File: config.mk
export PLATFORM = asap7
export DESIGN_NAME = seq_divider
export DESIGN_NICKNAME = d
export VERILOG_FILES = /design/src/rtl/div_pkg.sv /design/src/rtl/div_step.sv /design/src/rtl/seq_divider.sv
export SDC_FILE = /design/constraint.sdc
export NUM_CORES = 1
export LEC_CHECK = 0
export ABC_AREA = 1
export BUFFER_PORTS_ARGS = -buffer_cell BUFx2_ASAP7_75t_R
export CELL_PAD_IN_SITES_DETAIL_PLACEMENT = 0
export CELL_PAD_IN_SITES_GLOBAL_PLACEMENT = 1
export CORE_MARGIN = 1
export CORE_UTILIZATION = 46
export CORNER = TC
export CTS_CLUSTER_DIAMETER = 20
export DETAILED_ROUTE_END_ITERATION = 10
export PLACE_DENSITY_LB_ADDON = 0.1
export SYNTH_ARGS = -nofsm -noshare
export SYNTH_HDL_FRONTEND = slang
export SYNTH_HIERARCHICAL = 1
export SYNTH_MINIMUM_KEEP_SIZE = 0
export SYNTH_SLANG_ARGS = --single-unit
File: constraint.sdc
# times in ps, capacitances in fF
create_clock -name clk -period 460 [get_ports clk]
set_input_delay 69 -clock clk [delete_from_list [all_inputs] [get_ports clk]]
set_output_delay 69 -clock clk [all_outputs]
set_load 2 [all_outputs]
File: src/rtl/div_pkg.sv
// -----------------------------------------------------------------------------
// div_pkg
// Shared definitions for the sequential restoring divider.
//   DIV_WIDTH_DEFAULT : default operand/result width in bits
//   div_state_t       : controller states (IDLE, BUSY, DONE)
// -----------------------------------------------------------------------------
package div_pkg;

    localparam int unsigned DIV_WIDTH_DEFAULT = 8;

    typedef enum logic [1:0] {
        IDLE = 2'd0,
        BUSY = 2'd1,
        DONE = 2'd2
    } div_state_t;

endpackage

File: src/rtl/div_step.sv
// -----------------------------------------------------------------------------
// div_step
// One combinational restoring-division iteration.
// The partial remainder is shifted left one place and takes in the next
// dividend bit. If the shifted value is at least the divisor, the divisor is
// subtracted and the quotient bit is 1. Otherwise the shifted value passes
// through unchanged and the quotient bit is 0.
// Ports:
//   partial_in  [WIDTH:0]   partial remainder before this step
//   next_bit                next dividend bit, MSB first
//   divisor     [WIDTH-1:0] divisor
//   partial_out [WIDTH:0]   partial remainder after this step
//   q_bit                   quotient bit produced by this step
// -----------------------------------------------------------------------------
module div_step #(
    parameter int unsigned WIDTH = 8
) (
    input  logic [WIDTH:0]   partial_in,
    input  logic             next_bit,
    input  logic [WIDTH-1:0] divisor,
    output logic [WIDTH:0]   partial_out,
    output logic             q_bit
);

    logic [WIDTH+1:0] shifted;
    logic [WIDTH+1:0] divisor_ext;

    always_comb begin
        shifted     = {partial_in, next_bit};
        divisor_ext = {2'b00, divisor};
        q_bit       = (shifted >= divisor_ext);
        // The stored partial remainder is always below the divisor, so the
        // restored or subtracted result always fits in WIDTH+1 bits.
        partial_out = q_bit ? (WIDTH+1)'(shifted - divisor_ext) : shifted[WIDTH:0];
    end

endmodule

File: src/rtl/seq_divider.sv
// -----------------------------------------------------------------------------
// seq_divider
// Unsigned sequential restoring divider with valid/ready handshakes.
// A nonzero-divisor operation takes WIDTH iterations in BUSY, one per cycle.
// A zero divisor goes straight to DONE and returns quotient = all ones,
// remainder = dividend and div_by_zero = 1.
// Ports:
//   clk, rst_n            clock, asynchronous active-low reset
//   in_valid / in_ready   operand handshake (in_ready is high only in IDLE)
//   dividend, divisor     unsigned operands, WIDTH bits each
//   out_valid / out_ready result handshake (out_valid is high only in DONE)
//   quotient, remainder   unsigned results, WIDTH bits each
//   div_by_zero           result was produced with divisor == 0
// -----------------------------------------------------------------------------
module seq_divider
    import div_pkg::*;
#(
    parameter int unsigned WIDTH = DIV_WIDTH_DEFAULT
) (
    input  logic             clk,
    input  logic             rst_n,
    input  logic             in_valid,
    output logic             in_ready,
    input  logic [WIDTH-1:0] dividend,
    input  logic [WIDTH-1:0] divisor,
    output logic             out_valid,
    input  logic             out_ready,
    output logic [WIDTH-1:0] quotient,
    output logic [WIDTH-1:0] remainder,
    output logic             div_by_zero
);

    localparam int unsigned     CNT_W     = $clog2(WIDTH + 1);
    localparam logic [CNT_W-1:0] LAST_ITER = CNT_W'(WIDTH - 1);

    div_state_t       state;
    div_state_t       next_state;
    logic [CNT_W-1:0] iter;
    logic             accept;

    // dq holds the dividend at accept. Each BUSY step shifts its MSB out into
    // the step logic and shifts the new quotient bit in at the LSB. After
    // WIDTH steps it holds the complete quotient.
    logic [WIDTH-1:0] dq;
    logic [WIDTH:0]   partial;
    logic [WIDTH-1:0] div_r;
    logic             dbz;

    logic [WIDTH:0]   step_partial;
    logic             step_q;

    div_step #(
        .WIDTH (WIDTH)
    ) u_step (
        .partial_in  (partial),
        .next_bit    (dq[WIDTH-1]),
        .divisor     (div_r),
        .partial_out (step_partial),
        .q_bit       (step_q)
    );

    // State register
    always_ff @(posedge clk or negedge rst_n) begin
        if (!rst_n) begin
            state <= IDLE;
        end else begin
            state <= next_state;
        end
    end

    // Next-state and handshake outputs
    always_comb begin
        next_state = state;
        in_ready   = 1'b0;
        out_valid  = 1'b0;
        unique case (state)
            IDLE: begin
                in_ready = 1'b1;
                if (in_valid) begin
                    next_state = (divisor == '0) ? DONE : BUSY;
                end
            end
            BUSY: begin
                if (iter == LAST_ITER) begin
                    next_state = DONE;
                end
            end
            DONE: begin
                out_valid = 1'b1;
                if (out_ready) begin
                    next_state = IDLE;
                end
            end
            default: next_state = IDLE;
        endcase
    end

    assign accept = in_valid && in_ready;

    // Datapath: operand capture, iteration, and result hold
    always_ff @(posedge clk or negedge rst_n) begin
        if (!rst_n) begin
            iter    <= '0;
            dq      <= '0;
            partial <= '0;
            div_r   <= '0;
            dbz     <= 1'b0;
        end else if (accept) begin
            iter  <= '0;
            div_r <= divisor;
            if (divisor == '0) begin
                dq      <= '1;
                partial <= {1'b0, dividend};
                dbz     <= 1'b1;
            end else begin
                dq      <= dividend;
                partial <= '0;
                dbz     <= 1'b0;
            end
        end else if (state == BUSY) begin
            iter    <= iter + CNT_W'(1);
            dq      <= {dq[WIDTH-2:0], step_q};
            partial <= step_partial;
        end
    end

    assign quotient    = dq;
    assign remainder   = partial[WIDTH-1:0];
    assign div_by_zero = dbz;

endmodule

==> results.md, run 1 <==
Placed design:
- Before CTS, the worst setup slack after placement is roughly 53 ps.
- At the end of routability-driven placement, the weighted congestion stood at about 0.55.
- Detailed placement ended at an HPWL of ~580 microns.
- During placement, the flow inserted port buffers numbering 38.

Route:
- The wire length after detailed routing is a little over 700 microns.
- The vias after detailed routing is ~2,600.
- The number of DRC violations after detailed-routing iteration 0 is 24.
- For this block, wires on M2 add up to ~300 microns.
- The wire length per cell after detailed routing is between 1.5 and 2 microns.
- The remaining design rule violation count is 0.
- The sum of M4 wire segment lengths after detailed routing is about 46 microns.
- The uppermost layer routed is M5.
- Before antenna repair, the detailed router went through 3 iterations.
- In the detailed route, the total length drawn on M3 is 346 microns.
- In the routed layout, each cell is associated on average with a via count of 5.71.
- Once detail routing completed, the nets flagged for antenna violations numbered 0.

STA:
- The summed negative setup slack over all endpoints is 0 ps.
- The final critical delay including setup and external delays is around 400 ps.
- The clock skew after layout is about 6.8 ps.
- Setup repair after global routing left no endpoint under its margin.
- The total count of hold-check failures in the final report came to 0.
- The number of pins exceeding their max-slew limit in the final report is 0.
- At the pin with the least slew margin, the transition time is approximately 140 ps.
- The count of final setup violators is 0.
- The post-route clock period utilization is approximately 88%.
- The max-slew headroom at the worst pin is between 50% and 60%.
- The setup slack after layout is between 50 and 60 ps.
- The fmax is between 2000 and 2500 MHz.

Logic synthesis:
- The synthesized netlist cell count is about 320.
- The area of the mapped netlist is 39.5 sq um.
- During synthesis, Yosys emitted a total of 33 warnings.
- The fraction of the yosys area taken by sequential cells is 30.7%.
- Averaged over all synthesized cells, the footprint is about 0.12 sq um.
- The register bit count reported by yosys is 32.
- The netlist uses 28 different library cells.

Run:
- Max-cap violations in this run came to 0.

Setup path:
- The required arrival time at the worst endpoint is just under 500 ps.
- The worst setup path is of the reg -> reg kind.
- STA classifies the critical path endpoint as a flop.
- STA classifies the critical path startpoint as a flop.
- The maximum fanout along the worst path is 11.
- The critical path data arrival time is ~440 ps.

Clock network:
- Buffers inserted during clock tree synthesis total 5.
- The CTS tree is built.
- Gates resized during post-CTS repair numbered 0.
- The number of setup buffers added after CTS is 0.
- Counting along the longest clock path gives a buffer depth of 2.
- The sink count of the clock tree is 32.
- The number of hold buffers added after CTS was 0.
- Clock tree synthesis selected as its root buffer the cell BUFx2.
- The H-tree level count is 2.
- Clock-pin slew was measured on the worst setup and hold paths at approximately 32 ps.
- For the worst-skew pair, the clock arrives at the later sink with an insertion delay of 53 ps.

Floorplan:
- The starting density of the core is 46.6%.
- 39 I/O pins were placed.
- Measured along the x axis, the die boundary spans about 11 microns.
- The placeable core area is 84.8 sq um.
- Measured along the y axis, the die boundary spans 11.3 microns.
- The row count is 34.
- The full die area is 127 sq um.

Global route:
- The via count of the first global-routing pass is 2,528.
- Global routing used 7.46% of the available tracks across all layers.
- For this run the aggregate overflow at the end of global routing stands at 0.
- Entering global routing, the biggest net connects 33 pins.
- The wire length of the first global-routing pass is ~1.2 mm.

Finish:
- The share of post-route cells with drive strength above 1 is about 24%.
- The final layout net count is between 400 and 500.
- The number of filler cells placed in the layout is 521.
- 0 antenna diodes ended up in the layout.
- Compared with the post-synthesis result, the final layout area differs by 13.2%.
- The sequential cells in the finished layout cover a total of roughly 12 sq um.
- In the final layout, the multi-input gates occupy about 23 sq um.

Pwr:
- The power density normalized to cell area is 19,400 nW/um^2.
- Summed over all cells, the static leakage comes to between 0.02 and 0.03 uW.
- For this design the total switching power over the nets is ~440 uW.
- The proportion of total power due to net switching is around half.
- The design internal power is 428 uW.
- The worst IR drop on VDD is roughly 0.0039 V.
- The share of total power dissipated in combinational logic is between 70% and 80%.
- Per report_power, the sequential group accounts for 19.2% of the total.
- The power share of the clock group is under 10%.

Hold path:
- The path category of the worst min-delay check is in -> async.

Status:
- The flow ran to the end, and the final reports show no timing, DRC or antenna violations.
-- through the flow --
step           utilization (%)  total power, uW  instances  hold slack (ps)  cell area [sq um]
3_5_place_dp              51.6              808        443             57.4               43.8
6_report                  52.8              866        451             34.9               44.7
4_1_cts                   52.8              873        451             33.7               44.7
2_1_floorplan                -              758        354             47.8               40.9
5_1_grt                   52.8              907        451             30.8               44.7
3_3_place_gp              51.6              806        443             57.2               43.8
-- state kept, by name, indices dropped and copies added (netlist names) --
name	count
div_by_zero	1
quotient	8
partial	9
state	2
div_r	8
iter	4
-- power by group through the flow --
stage          logic [uW]  clock network [uW]  registers, uW
6_report              635                65.2            166
2_1_floorplan         596                   0            162
4_1_cts               640                66.3            166
3_5_place_dp          639                   0            169
3_3_place_gp          637                   0            169
5_1_grt               670                68.5            169
-- worst paths after layout --
kind	start	endpoint	slack, ps	depth (start not counted)
min in group clk	divisor[5]	div_r[5]	35	2
worst min register to register	div_by_zero	div_by_zero	56	1
max in group asynchronous	rst_n	div_r[0]	390	1
worst min-delay path	rst_n	state[0]	35	1
worst max register to register	quotient[7]	partial[7]	56	14
worst max-delay path	quotient[7]	partial[7]	56	14
-- metal layers --
layer | vias to the layer above | GRT usage, %
M5 | 0 | 1.84
M6 | 0 | 0
M3 | 81 | 14.7
M4 | 24 | 2.55
M2 | 1396 | 17.4
M7 | - | 0
M1 | 1075 | -
-- worst max-delay path, cell delays in order, from the launching register on --
cell         delay (ps)
DFFASRHQNx1          58
INVx1                20
INVx1                21
NAND2x1              21
INVx1                18
FAx1                 27
NAND2x1              24
AOI21x1              19
AOI21x1              44
NAND2x2              42
INVx1                35
NAND2x1              19
NAND2x2              16
OAI21x1              11
AOI21x1              13
-- logic make-up after synthesis --
kind of cell	count (synthesis)	share of synthesized area [%]
fa+ha+maj	1	0.517
other cells	1	0.111
flops	32	30.7
compound gates	84	24.0
buf+inv	79	12.1
xor+xnor	11	4.47
simple gates	115	28.1
-- layout by cell type (no fill, tap or decap), types with 2 or more instances in the layout --
| master | instances |
|---|---|
| TIEHIx1 | 32 |
| NAND3x1 | 2 |
| XNOR2x2 | 7 |
| NOR2x1 | 49 |
| OA21x2 | 4 |
| XOR2x2 | 4 |
| AND2x2 | 11 |
| BUFx10 | 2 |
| AND3x1 | 2 |
| AO21x1 | 9 |
| NAND2x1 | 34 |
| OAI21x1 | 33 |
| NOR3x1 | 2 |
| BUFx2 | 43 |
| NOR2x2 | 3 |
| NAND2x2 | 4 |
| DFFASRHQNx1 | 32 |
| BUFx3 | 3 |
| AOI21x1 | 34 |
| AO21x2 | 3 |
| INVx1 | 53 |
| INVx2 | 5 |
| AND4x1 | 6 |
-- Yosys cell counts --
| library cell | n | area share, % |
|---|---|---|
| OAI21x1 | 33 | 9.7 |
| AND3x1 | 2 | 0.44 |
| NOR3x1 | 2 | 0.81 |
| DFFASRHQNx1 | 32 | 31 |
| TIEHIx1 | 1 | 0.11 |
| NOR2x2 | 3 | 1.1 |
| NAND2x2 | 4 | 1.5 |
| AO21x1 | 9 | 2.0 |
| FAx1 | 1 | 0.52 |
| OA21x2 | 4 | 1.0 |
| AO21x2 | 3 | 0.78 |
| XOR2x2 | 4 | 1.6 |
| INVx3 | 1 | 0.18 |
| AOI21x1 | 34 | 10 |
| OAI22x1 | 1 | 0.37 |
| AND2x2 | 11 | 2.4 |
| NAND3x2 | 1 | 0.74 |
| NAND3x1 | 2 | 0.81 |
| INVx2 | 5 | 0.74 |
| NAND2x1 | 34 | 7.5 |
| NOR2x1 | 49 | 11 |
| XNOR2x2 | 7 | 2.8 |
| BUFx3 | 4 | 0.89 |
| BUFx6f | 8 | 3.0 |
| AND2x4 | 1 | 0.37 |
| BUFx2 | 8 | 1.5 |
| INVx1 | 53 | 5.9 |
| AND4x1 | 6 | 1.6 |
-- cell type report --
| type | instances | share of cell area [%] |
|---|---|---|
| Sequential cell | 32 | 27.1 |
| Timing Repair Buffer | 41 | 6.78 |
| Inverter | 59 | 6.00 |
| Clock buffer | 8 | 2.12 |
| Tap cell | 68 | 4.43 |
| Tie cell | 32 | 3.13 |
| Multi-Input combinational cell | 211 | 50.4 |
Power figures use the tool's default switching activity.
==> run 2: changes to the inputs <==
Settings changed: ABC_AREA 1 to 0.
==> run 2 against run 1 <==
Net effect: clock skew down 1.0 ps; power down 12%; die area down 11%; final cell count down 14%; combinational power down 13%; synthesized area down 13%; maximum frequency down 0.96%; largest cell class unchanged; largest power group unchanged.
==> results.md, run 2 <==
Status:
- The flow ran to the end, and the final reports show no timing, DRC or antenna violations.

Clock network:
- The hold-fix buffer count after cts is 0 (unchanged).
- The H-tree level count is 2 (unchanged).
- The sink count of the clock tree is 32 (unchanged).
- The number of setup buffers added after CTS is 0 (unchanged).
- The clock transition at the registers of the reported paths is 33 ps (about the same).
- The latest clock arrival within the worst-skew pair is 51 ps (about the same).
- TritonCTS built the clock tree.
- The CTS buffer count is 5 (unchanged).
- The clock tree root buffer cell is BUFx2.
- The total of cells resized after clock tree synthesis came to 0 (unchanged).
- The maximum buffer depth of the clock tree is 2 (unchanged).

Global route:
- The total routing resource utilization after global routing is 7.53% (+0.070 points).
- The wire length of the first global-routing pass was 1.07 mm (-8.8%).
- The remaining global-route overflow came to 0 (unchanged).
- The largest net degree at the start of global routing is 33 (unchanged).
- The via count of the first global-routing pass came to 2,246 (-11%).

Logic synthesis:
- By count the netlist is led by INVx1, AO21x1, DFFASRHQNx1.
- The fraction of the yosys area taken by sequential cells came to 35.2% (+4.5 points).
- The post-synthesis async set-or-reset flop share came to 100% (unchanged).
- The area of the mapped netlist was 34.5 sq um (-13%).
- The dominant synthesized flop cell is DFFASRHQNx1.
- The count of cell types in the netlist is 36 (+29%).
- The total number of yosys warnings was 33 (unchanged).
- The post-synthesis average cell area is 0.129 sq um (+5.6%).
- The top cell type's share of synthesized area came to 35.2% (+4.5 points).
- The most frequent cell after synthesis is INVx1.
- The register bit count reported by yosys is 32 (unchanged).
- The synthesized netlist cell count is 267 (-17%).
- By area the synthesized netlist is led by DFFASRHQNx1, AO21x1, AND2x2.
- The leading area contributor after synthesis is DFFASRHQNx1.

Floorplan:
- The number of I/O pins was 39 (unchanged).
- The starting density of the core is 48.0% (+1.4 points).
- The placeable core area is 71.9 sq um (-15%).
- The die width is 10.7 microns (-5.4%).
- The y dimension of the die is 10.7 microns (-5.4%).
- The row count is 31 (-8.8%).
- The full die area is 114 sq um (-11%).

Finish:
- From synthesis to final layout, the design area changed by 15.0%.
- The share of post-route cells with drive strength above 1 came to 39.4% (+15 points).
- The flip-flop count of the largest register after layout is 9 (unchanged).
- Leaving out fill and tap cells, the most frequent cell in the layout is BUFx2.
- partial holds more flip-flops than any other register.
- In the layout the commonest cells are BUFx2, INVx1, AO21x1.
- The number of diodes added for antenna fixing came to 0 (unchanged).
- The final layout net count is 346 (-14%).

Route:
- The wire length per cell after detailed routing was 1.75 microns (+9.9%).
- The wire length after detailed routing is 678 microns (-5.7%).
- The vias after detailed routing is 2,486 (-3.5%).
- The total iterations of the first detailed-routing run came to 2 (-1).
- The detail-routed via count per cell is 6.42 (+12%).
- The number of DRC violations after detailed-routing iteration 0 is 43 (+79%).
- The remaining design rule violation count was 0 (unchanged).
- The number of routed nets with antenna violations came to 0 (unchanged).

Setup path:
- The worst register-to-register path begins at quotient[7].
- The worst setup path is captured at a flop.
- The type of origin of the critical path is a flop.
- The reg2reg setup slack is 52 ps (-4 ps).
- The maximum fanout along the worst path is 7 (-4).
- In this run the critical register-to-register path is captured at partial[0].
- The length in cells of the worst reg-to-reg path is 13 (-1).
- The start-to-end type of the worst setup path is reg -> reg.
- The required arrival time at the worst endpoint came to 494 ps (about the same).
- The critical path data arrival time is 442 ps (+3 ps).

Pwr:
- The leakage component of the power came to 0.0271 uW (-1.9%).
- The power share of the clock group is 7.1% (-0.4 points).
- The sequential share of power came to 20.8% (+1.6 points).
- The design internal power is 461 uW (+7.8%).
- The net switching power figure is 302 uW (-31%).
- The power density normalized to cell area came to 19,300 nW/um^2 (-0.57%).
- The worst IR drop on VDD came to 0.00385 V (-1.5%).
- The proportion of total power due to net switching was 39.6% (-11 points).
- The portion of total power attributed to combinational logic is 72.1% (-1.2 points).

STA:
- Setup repair after global routing left no endpoint under its margin.
- The clock skew after layout was 5.75 ps (-1.00 ps).
- The post-route clock period utilization is 88.7% (+0.85 points).
- The final critical delay including setup and external delays is 408 ps (+3.92 ps).
- The measured slew at the worst slew-check pin is 194 ps (+51.4 ps).
- The count of final setup violators is 0 (unchanged).
- The summed negative setup slack over all endpoints is 0 ps (unchanged).
- The number of pins exceeding their max-slew limit in the final report is 0 (unchanged).
- The fmax is 2450 MHz (-0.96%).
- The final hold slack was 39.9 ps (+5.02 ps).
- The max-slew headroom at the worst pin is 39.3% (-16 points).
- The setup slack after layout was 52.0 ps (-3.92 ps).
- The total count of hold-check failures in the final report is 0 (unchanged).

Hold path:
- The path class of the tightest hold or removal check is in -> async.

Placed design:
- The number of buffers added on ports came to 38 (unchanged).
- The routability congestion estimate came to 0.581 (+6.0%).
- The detailed-placement wirelength estimate was 486 microns (-16%).
- The worst setup timing slack at the placement stage is 54.0 ps (+1.42 ps).

Run:
- The max-cap violation count is 0 (unchanged).
run 2: cell types whose count changed in the layout (fill, tap and decap cells not counted), sizes merged, moves of 18 or more:
cell,previous run,this run
OR3,0,18
INV,59,40
NOR2,52,5
AOI21,34,1
NAND2,38,6
OAI21,33,3
AO21,12,35
run 2: worst max path at each step:
stage	depth (start not counted)	start	endpoint
finish	13	quotient[7]	partial[0]
global route	13	quotient[7]	partial[0]
CTS	13	quotient[7]	partial[0]
detailed placement	13	quotient[7]	partial[0]
global placement	13	quotient[7]	partial[0]
floorplan	12	quotient[7]	partial[7]
run 2: power groups by stage:
stage,Clock [uW],Sequential [uW],Combinational (uW)
5_1_grt,56.7,161,576
3_5_place_dp,0,162,552
6_report,53.8,159,551
2_1_floorplan,0,158,502
4_1_cts,54.3,159,553
3_3_place_gp,0,162,550
run 2: per-stage QoR:
step / cells / util, % / power (uW) / cell area, sq um
2_1_floorplan: 298 / - / 660 / 35.8
3_3_place_gp: 380 / 54.2 / 712 / 38.9
3_5_place_dp: 380 / 54.2 / 714 / 38.9
4_1_cts: 387 / 55.2 / 767 / 39.6
5_1_grt: 387 / 55.2 / 794 / 39.6
6_report: 387 / 55.2 / 763 / 39.6
run 2: cells by family (layout without fill, tap and decap cells):
kind of cell	after synthesis	count (layout)	share of synthesized area, %
simple gates	74	74	20.7
compound gates	73	73	21.9
buf+inv	61	88	10.2
flops	32	32	35.2
xor+xnor	18	18	8.59
fa+ha+maj	8	8	3.34
other cells	1	32	0.127
run 2: layer usage:
layer	wire length [microns]	global-route usage, %
M7	0	0
M6	0	0
M5	23	2.21
M4	51	2.31
M3	327	15.3
M2	276	16.9
run 2: final cells by class:
class                      instances  area [sq um]
inverter                          40          1.78
timing repair buffer              41          3.03
clock buffer                       7         0.714
tie                               32          1.40
fill                             423          32.2
sequential                        32          12.1
multi-input combinational        173          18.8
tap                               62          1.81
run 2: worst max-delay path: stages (launching register included):
cell         delay [ps]
DFFASRHQNx1          59
INVx1                22
INVx1                24
AND2x2               29
FAx1                 31
MAJx2                33
MAJx2                28
AOI221x1             21
BUFx3                32
NAND2x2              21
AND2x4               28
XNOR2x1              20
OR3x1                18
AO32x1               24
==> run 3: changes to the inputs <==
Settings changed: CORE_UTILIZATION 46 to 25.
==> run 3 against run 2 <==
Net effect: wire length grew 23%; die area up 66%; maximum frequency down 1.5%; core utilization is 25 points lower; critical endpoint unchanged; cell area increased by 2.8%; sequential power decreased by 3%; global-route usage decreased by 2.0 points; via count increased by 0.12%; clock power increased by 15%.
==> results.md, run 3 (same netlist as run 2, synthesis figures left out) <==
Setup path:
- The length in cells of the worst reg-to-reg path is 13 (unchanged).
- The startpoint of the worst-slack reg-to-reg timing path is quotient[7].
- The worst setup path is launched from a flop.
- The critical path's largest stage delay was 58 ps (about the same).
- The maximum fanout along the worst path was 6 (-1).
- The critical path data arrival time was 454 ps (+11 ps).
- The required arrival time at the worst endpoint is 499 ps (+5 ps).
- The start-to-end type of the worst setup path is reg -> reg.
- Walking the worst path, the cells encountered are INVx1 -> INVx1 -> AND2x2 -> FAx1 -> MAJx2 -> MAJx2 -> AOI221x1 -> BUFx3 -> NAND2x2 -> AND2x4 -> XNOR2x1 -> OR3x1 -> AO32x1.
- The reg2reg setup slack came to 46 ps (-6 ps).
- The worst setup path is captured at a flop.
- On the critical path, the stage with the largest delay is an instance of DFFASRHQNx1.
- The number of buffers and inverters on the critical path is 3 (unchanged).
- The cell family contributing the most delay on the critical path is simple AND/OR/NAND/NOR gates.
- The destination of the worst register-to-register timing path is partial[0].
- The critical path depth in cells is 13 (unchanged).

Finish:
- Relative to the synthesized area, the layout overhead comes to 18.2%.
- The register with the most flip-flops is partial.
- The final layout net count was 349 (+0.87%).
- The number of filler cells placed in the layout came to 692 (+64%).
- The number of diodes added for antenna fixing is 0 (unchanged).
- The sequential cell area in the final layout is 12.1 sq um (unchanged).
- The library cells used most frequently in the layout, excluding fill and tap cells, are BUFx2, INVx1, AO21x1.
- The number of non-filler instances in the completed layout is 415 (+7.2%).
- The leading cell type in the layout, fill and taps excluded is BUFx2.
- The share of post-route cells with drive strength above 1 is 40.1% (+0.74 points).
- The area of combinational cells with multiple inputs was 18.8 sq um (unchanged).
- The flip-flop count of the largest register after layout is 9 (unchanged).

Clock network:
- TritonCTS built the clock tree.
- The latest clock arrival within the worst-skew pair is 57 ps (+6 ps).
- The hold-fix buffer count after cts came to 0 (unchanged).
- The CTS buffer count is 5 (unchanged).
- The maximum buffer depth of the clock tree is 2 (unchanged).
- The clock transition at the registers of the reported paths is 22 ps (-11 ps).
- The total of cells resized after clock tree synthesis is 0 (unchanged).
- The H-tree level count was 2 (unchanged).
- In this run the clock root is driven by a BUFx4.
- The sink count of the clock tree is 32 (unchanged).
- The number of setup buffers added after CTS is 0 (unchanged).

Floorplan:
- The full die area is 189 sq um (+66%).
- The placeable core area was 135 sq um (+88%).
- The row count is 43 (+39%).
- The starting density of the core is 25.5% (-23 points).
- The die width is 13.7 microns (+29%).
- The number of I/O pins is 39 (unchanged).
- The y dimension of the die is 13.7 microns (+29%).

Placed design:
- The number of buffers added on ports is 38 (unchanged).
- The routability congestion estimate is 0.522 (-10%).
- The number of cells after detailed placement was 407 (+7.1%).
- The detailed-placement wirelength estimate is 586 microns (+21%).

Status:
- The run finished with clean final reports.

Global route:
- The wire length of the first global-routing pass is 1.29 mm (+21%).
- The remaining global-route overflow is 0 (unchanged).
- The via count of the first global-routing pass came to 2,450 (+9.1%).
- The total routing resource utilization after global routing is 5.57% (-2.0 points).
- The largest net degree at the start of global routing is 33 (unchanged).

STA:
- The count of final setup violators came to 0 (unchanged).
- The total count of hold-check failures in the final report is 0 (unchanged).
- The summed negative setup slack over all endpoints was 0 ps (unchanged).
- The measured slew at the worst slew-check pin is 149 ps (-45.3 ps).
- Setup repair after global routing left no endpoint under its margin.
- The clock skew after layout is 3.35 ps (-2.41 ps).
- The max-slew headroom at the worst pin is 53.4% (+14 points).
- The number of pins exceeding their max-slew limit in the final report is 0 (unchanged).
- The final critical delay including setup and external delays is 414 ps (+6.37 ps).
- The post-route clock period utilization is 90.1% (+1.4 points).
- The fmax came to 2410 MHz (-1.5%).

Route:
- The wire length per cell after detailed routing is 2.01 microns (+15%).
- The number of DRC violations after detailed-routing iteration 0 is 27 (-37%).
- The detail-routed via count per cell is 6.00 (-6.6%).
- The total iterations of the first detailed-routing run is 3 (+1).
- The number of routed nets with antenna violations is 0 (unchanged).
- The remaining design rule violation count is 0 (unchanged).
- The wire length after detailed routing is 833 microns (+23%).
- The vias after detailed routing is 2,489 (+0.12%).

Pwr:
- The worst IR drop on VDD is 0.00340 V (-12%).
- The net switching power figure came to 311 uW (+2.9%).
- The design internal power is 469 uW (+1.8%).
- The portion of total power attributed to combinational logic is 72.2% (about the same).
- The proportion of total power due to net switching was 39.8% (+0.25 points).
- The leakage component of the power was 0.0276 uW (+2.0%).
- The power share of the clock group was 7.9% (+0.8 points).
- The power density normalized to cell area is 19,200 nW/um^2 (-0.53%).
- The sequential share of power is 19.8% (-1.0 points).

Run:
- The max-cap violation count is 0 (unchanged).

Hold path:
- The path category of the worst min-delay check is in -> async.
-- run 3: through the flow --
stage | util [%] | cell area [sq um] | setup WS [ps] | power (uW) | hold slack [ps]
after floorplan | - | 35.8 | 28.1 | 660 | 47.8
after global placement | 29.5 | 39.9 | 50.7 | 729 | 72.7
after detailed placement | 29.5 | 39.9 | 48.6 | 726 | 73.5
after CTS | 30.1 | 40.7 | 45.2 | 789 | 38.5
after global routing | 30.1 | 40.7 | 25.8 | 819 | 38.9
final | 30.1 | 40.7 | 45.6 | 780 | 36.9
-- run 3: layer usage --
metal  vias to the layer above  wire, microns  global-route usage, %
M3                          88            398                   10.8
M7                           -              0                      0
M1                         962              -                      -
M6                           0              0                      0
M4                          29             48                   2.08
M5                           0             32                   2.04
M2                        1410            353                   12.4
-- run 3: how the worst max path moves through the flow --
stage | start | end | slack (ps)
after CTS | quotient[7] | partial[0] | 45
after floorplan | quotient[7] | partial[7] | 28
after global routing | quotient[7] | partial[0] | 26
after detailed placement | quotient[7] | partial[0] | 49
after global placement | quotient[7] | partial[0] | 51
final | quotient[7] | partial[0] | 46
-- run 3: worst reg2reg max path, stage by stage, from the launching register on --
cell and delay [ps]:
DFFASRHQNx1 58, INVx1 22, INVx1 24, AND2x2 29, FAx1 31, MAJx2 33, MAJx2 28, AOI221x1 25
BUFx3 33, NAND2x2 22, AND2x4 29, XNOR2x1 20, OR3x1 18, AO32x1 23
-- run 3: final cells by class --
type                    count  share of cell area [%]
multi-input cells         173                    46.1
clock inverters             1                   0.215
inverters                  40                    4.37
repair buffers             44                    8.09
clock buffers               7                    1.86
well taps                  86                    6.16
flip-flops and latches     32                    29.8
tie cells                  32                    3.44
-- run 3: power groups by stage --
stage | Clock (uW) | Sequential, uW | Combinational, uW
after detailed placement | 0 | 157 | 568
final | 62.0 | 155 | 563
after CTS | 64.3 | 155 | 570
after global placement | 0 | 157 | 571
after floorplan | 0 | 158 | 502
after global routing | 67.3 | 156 | 595
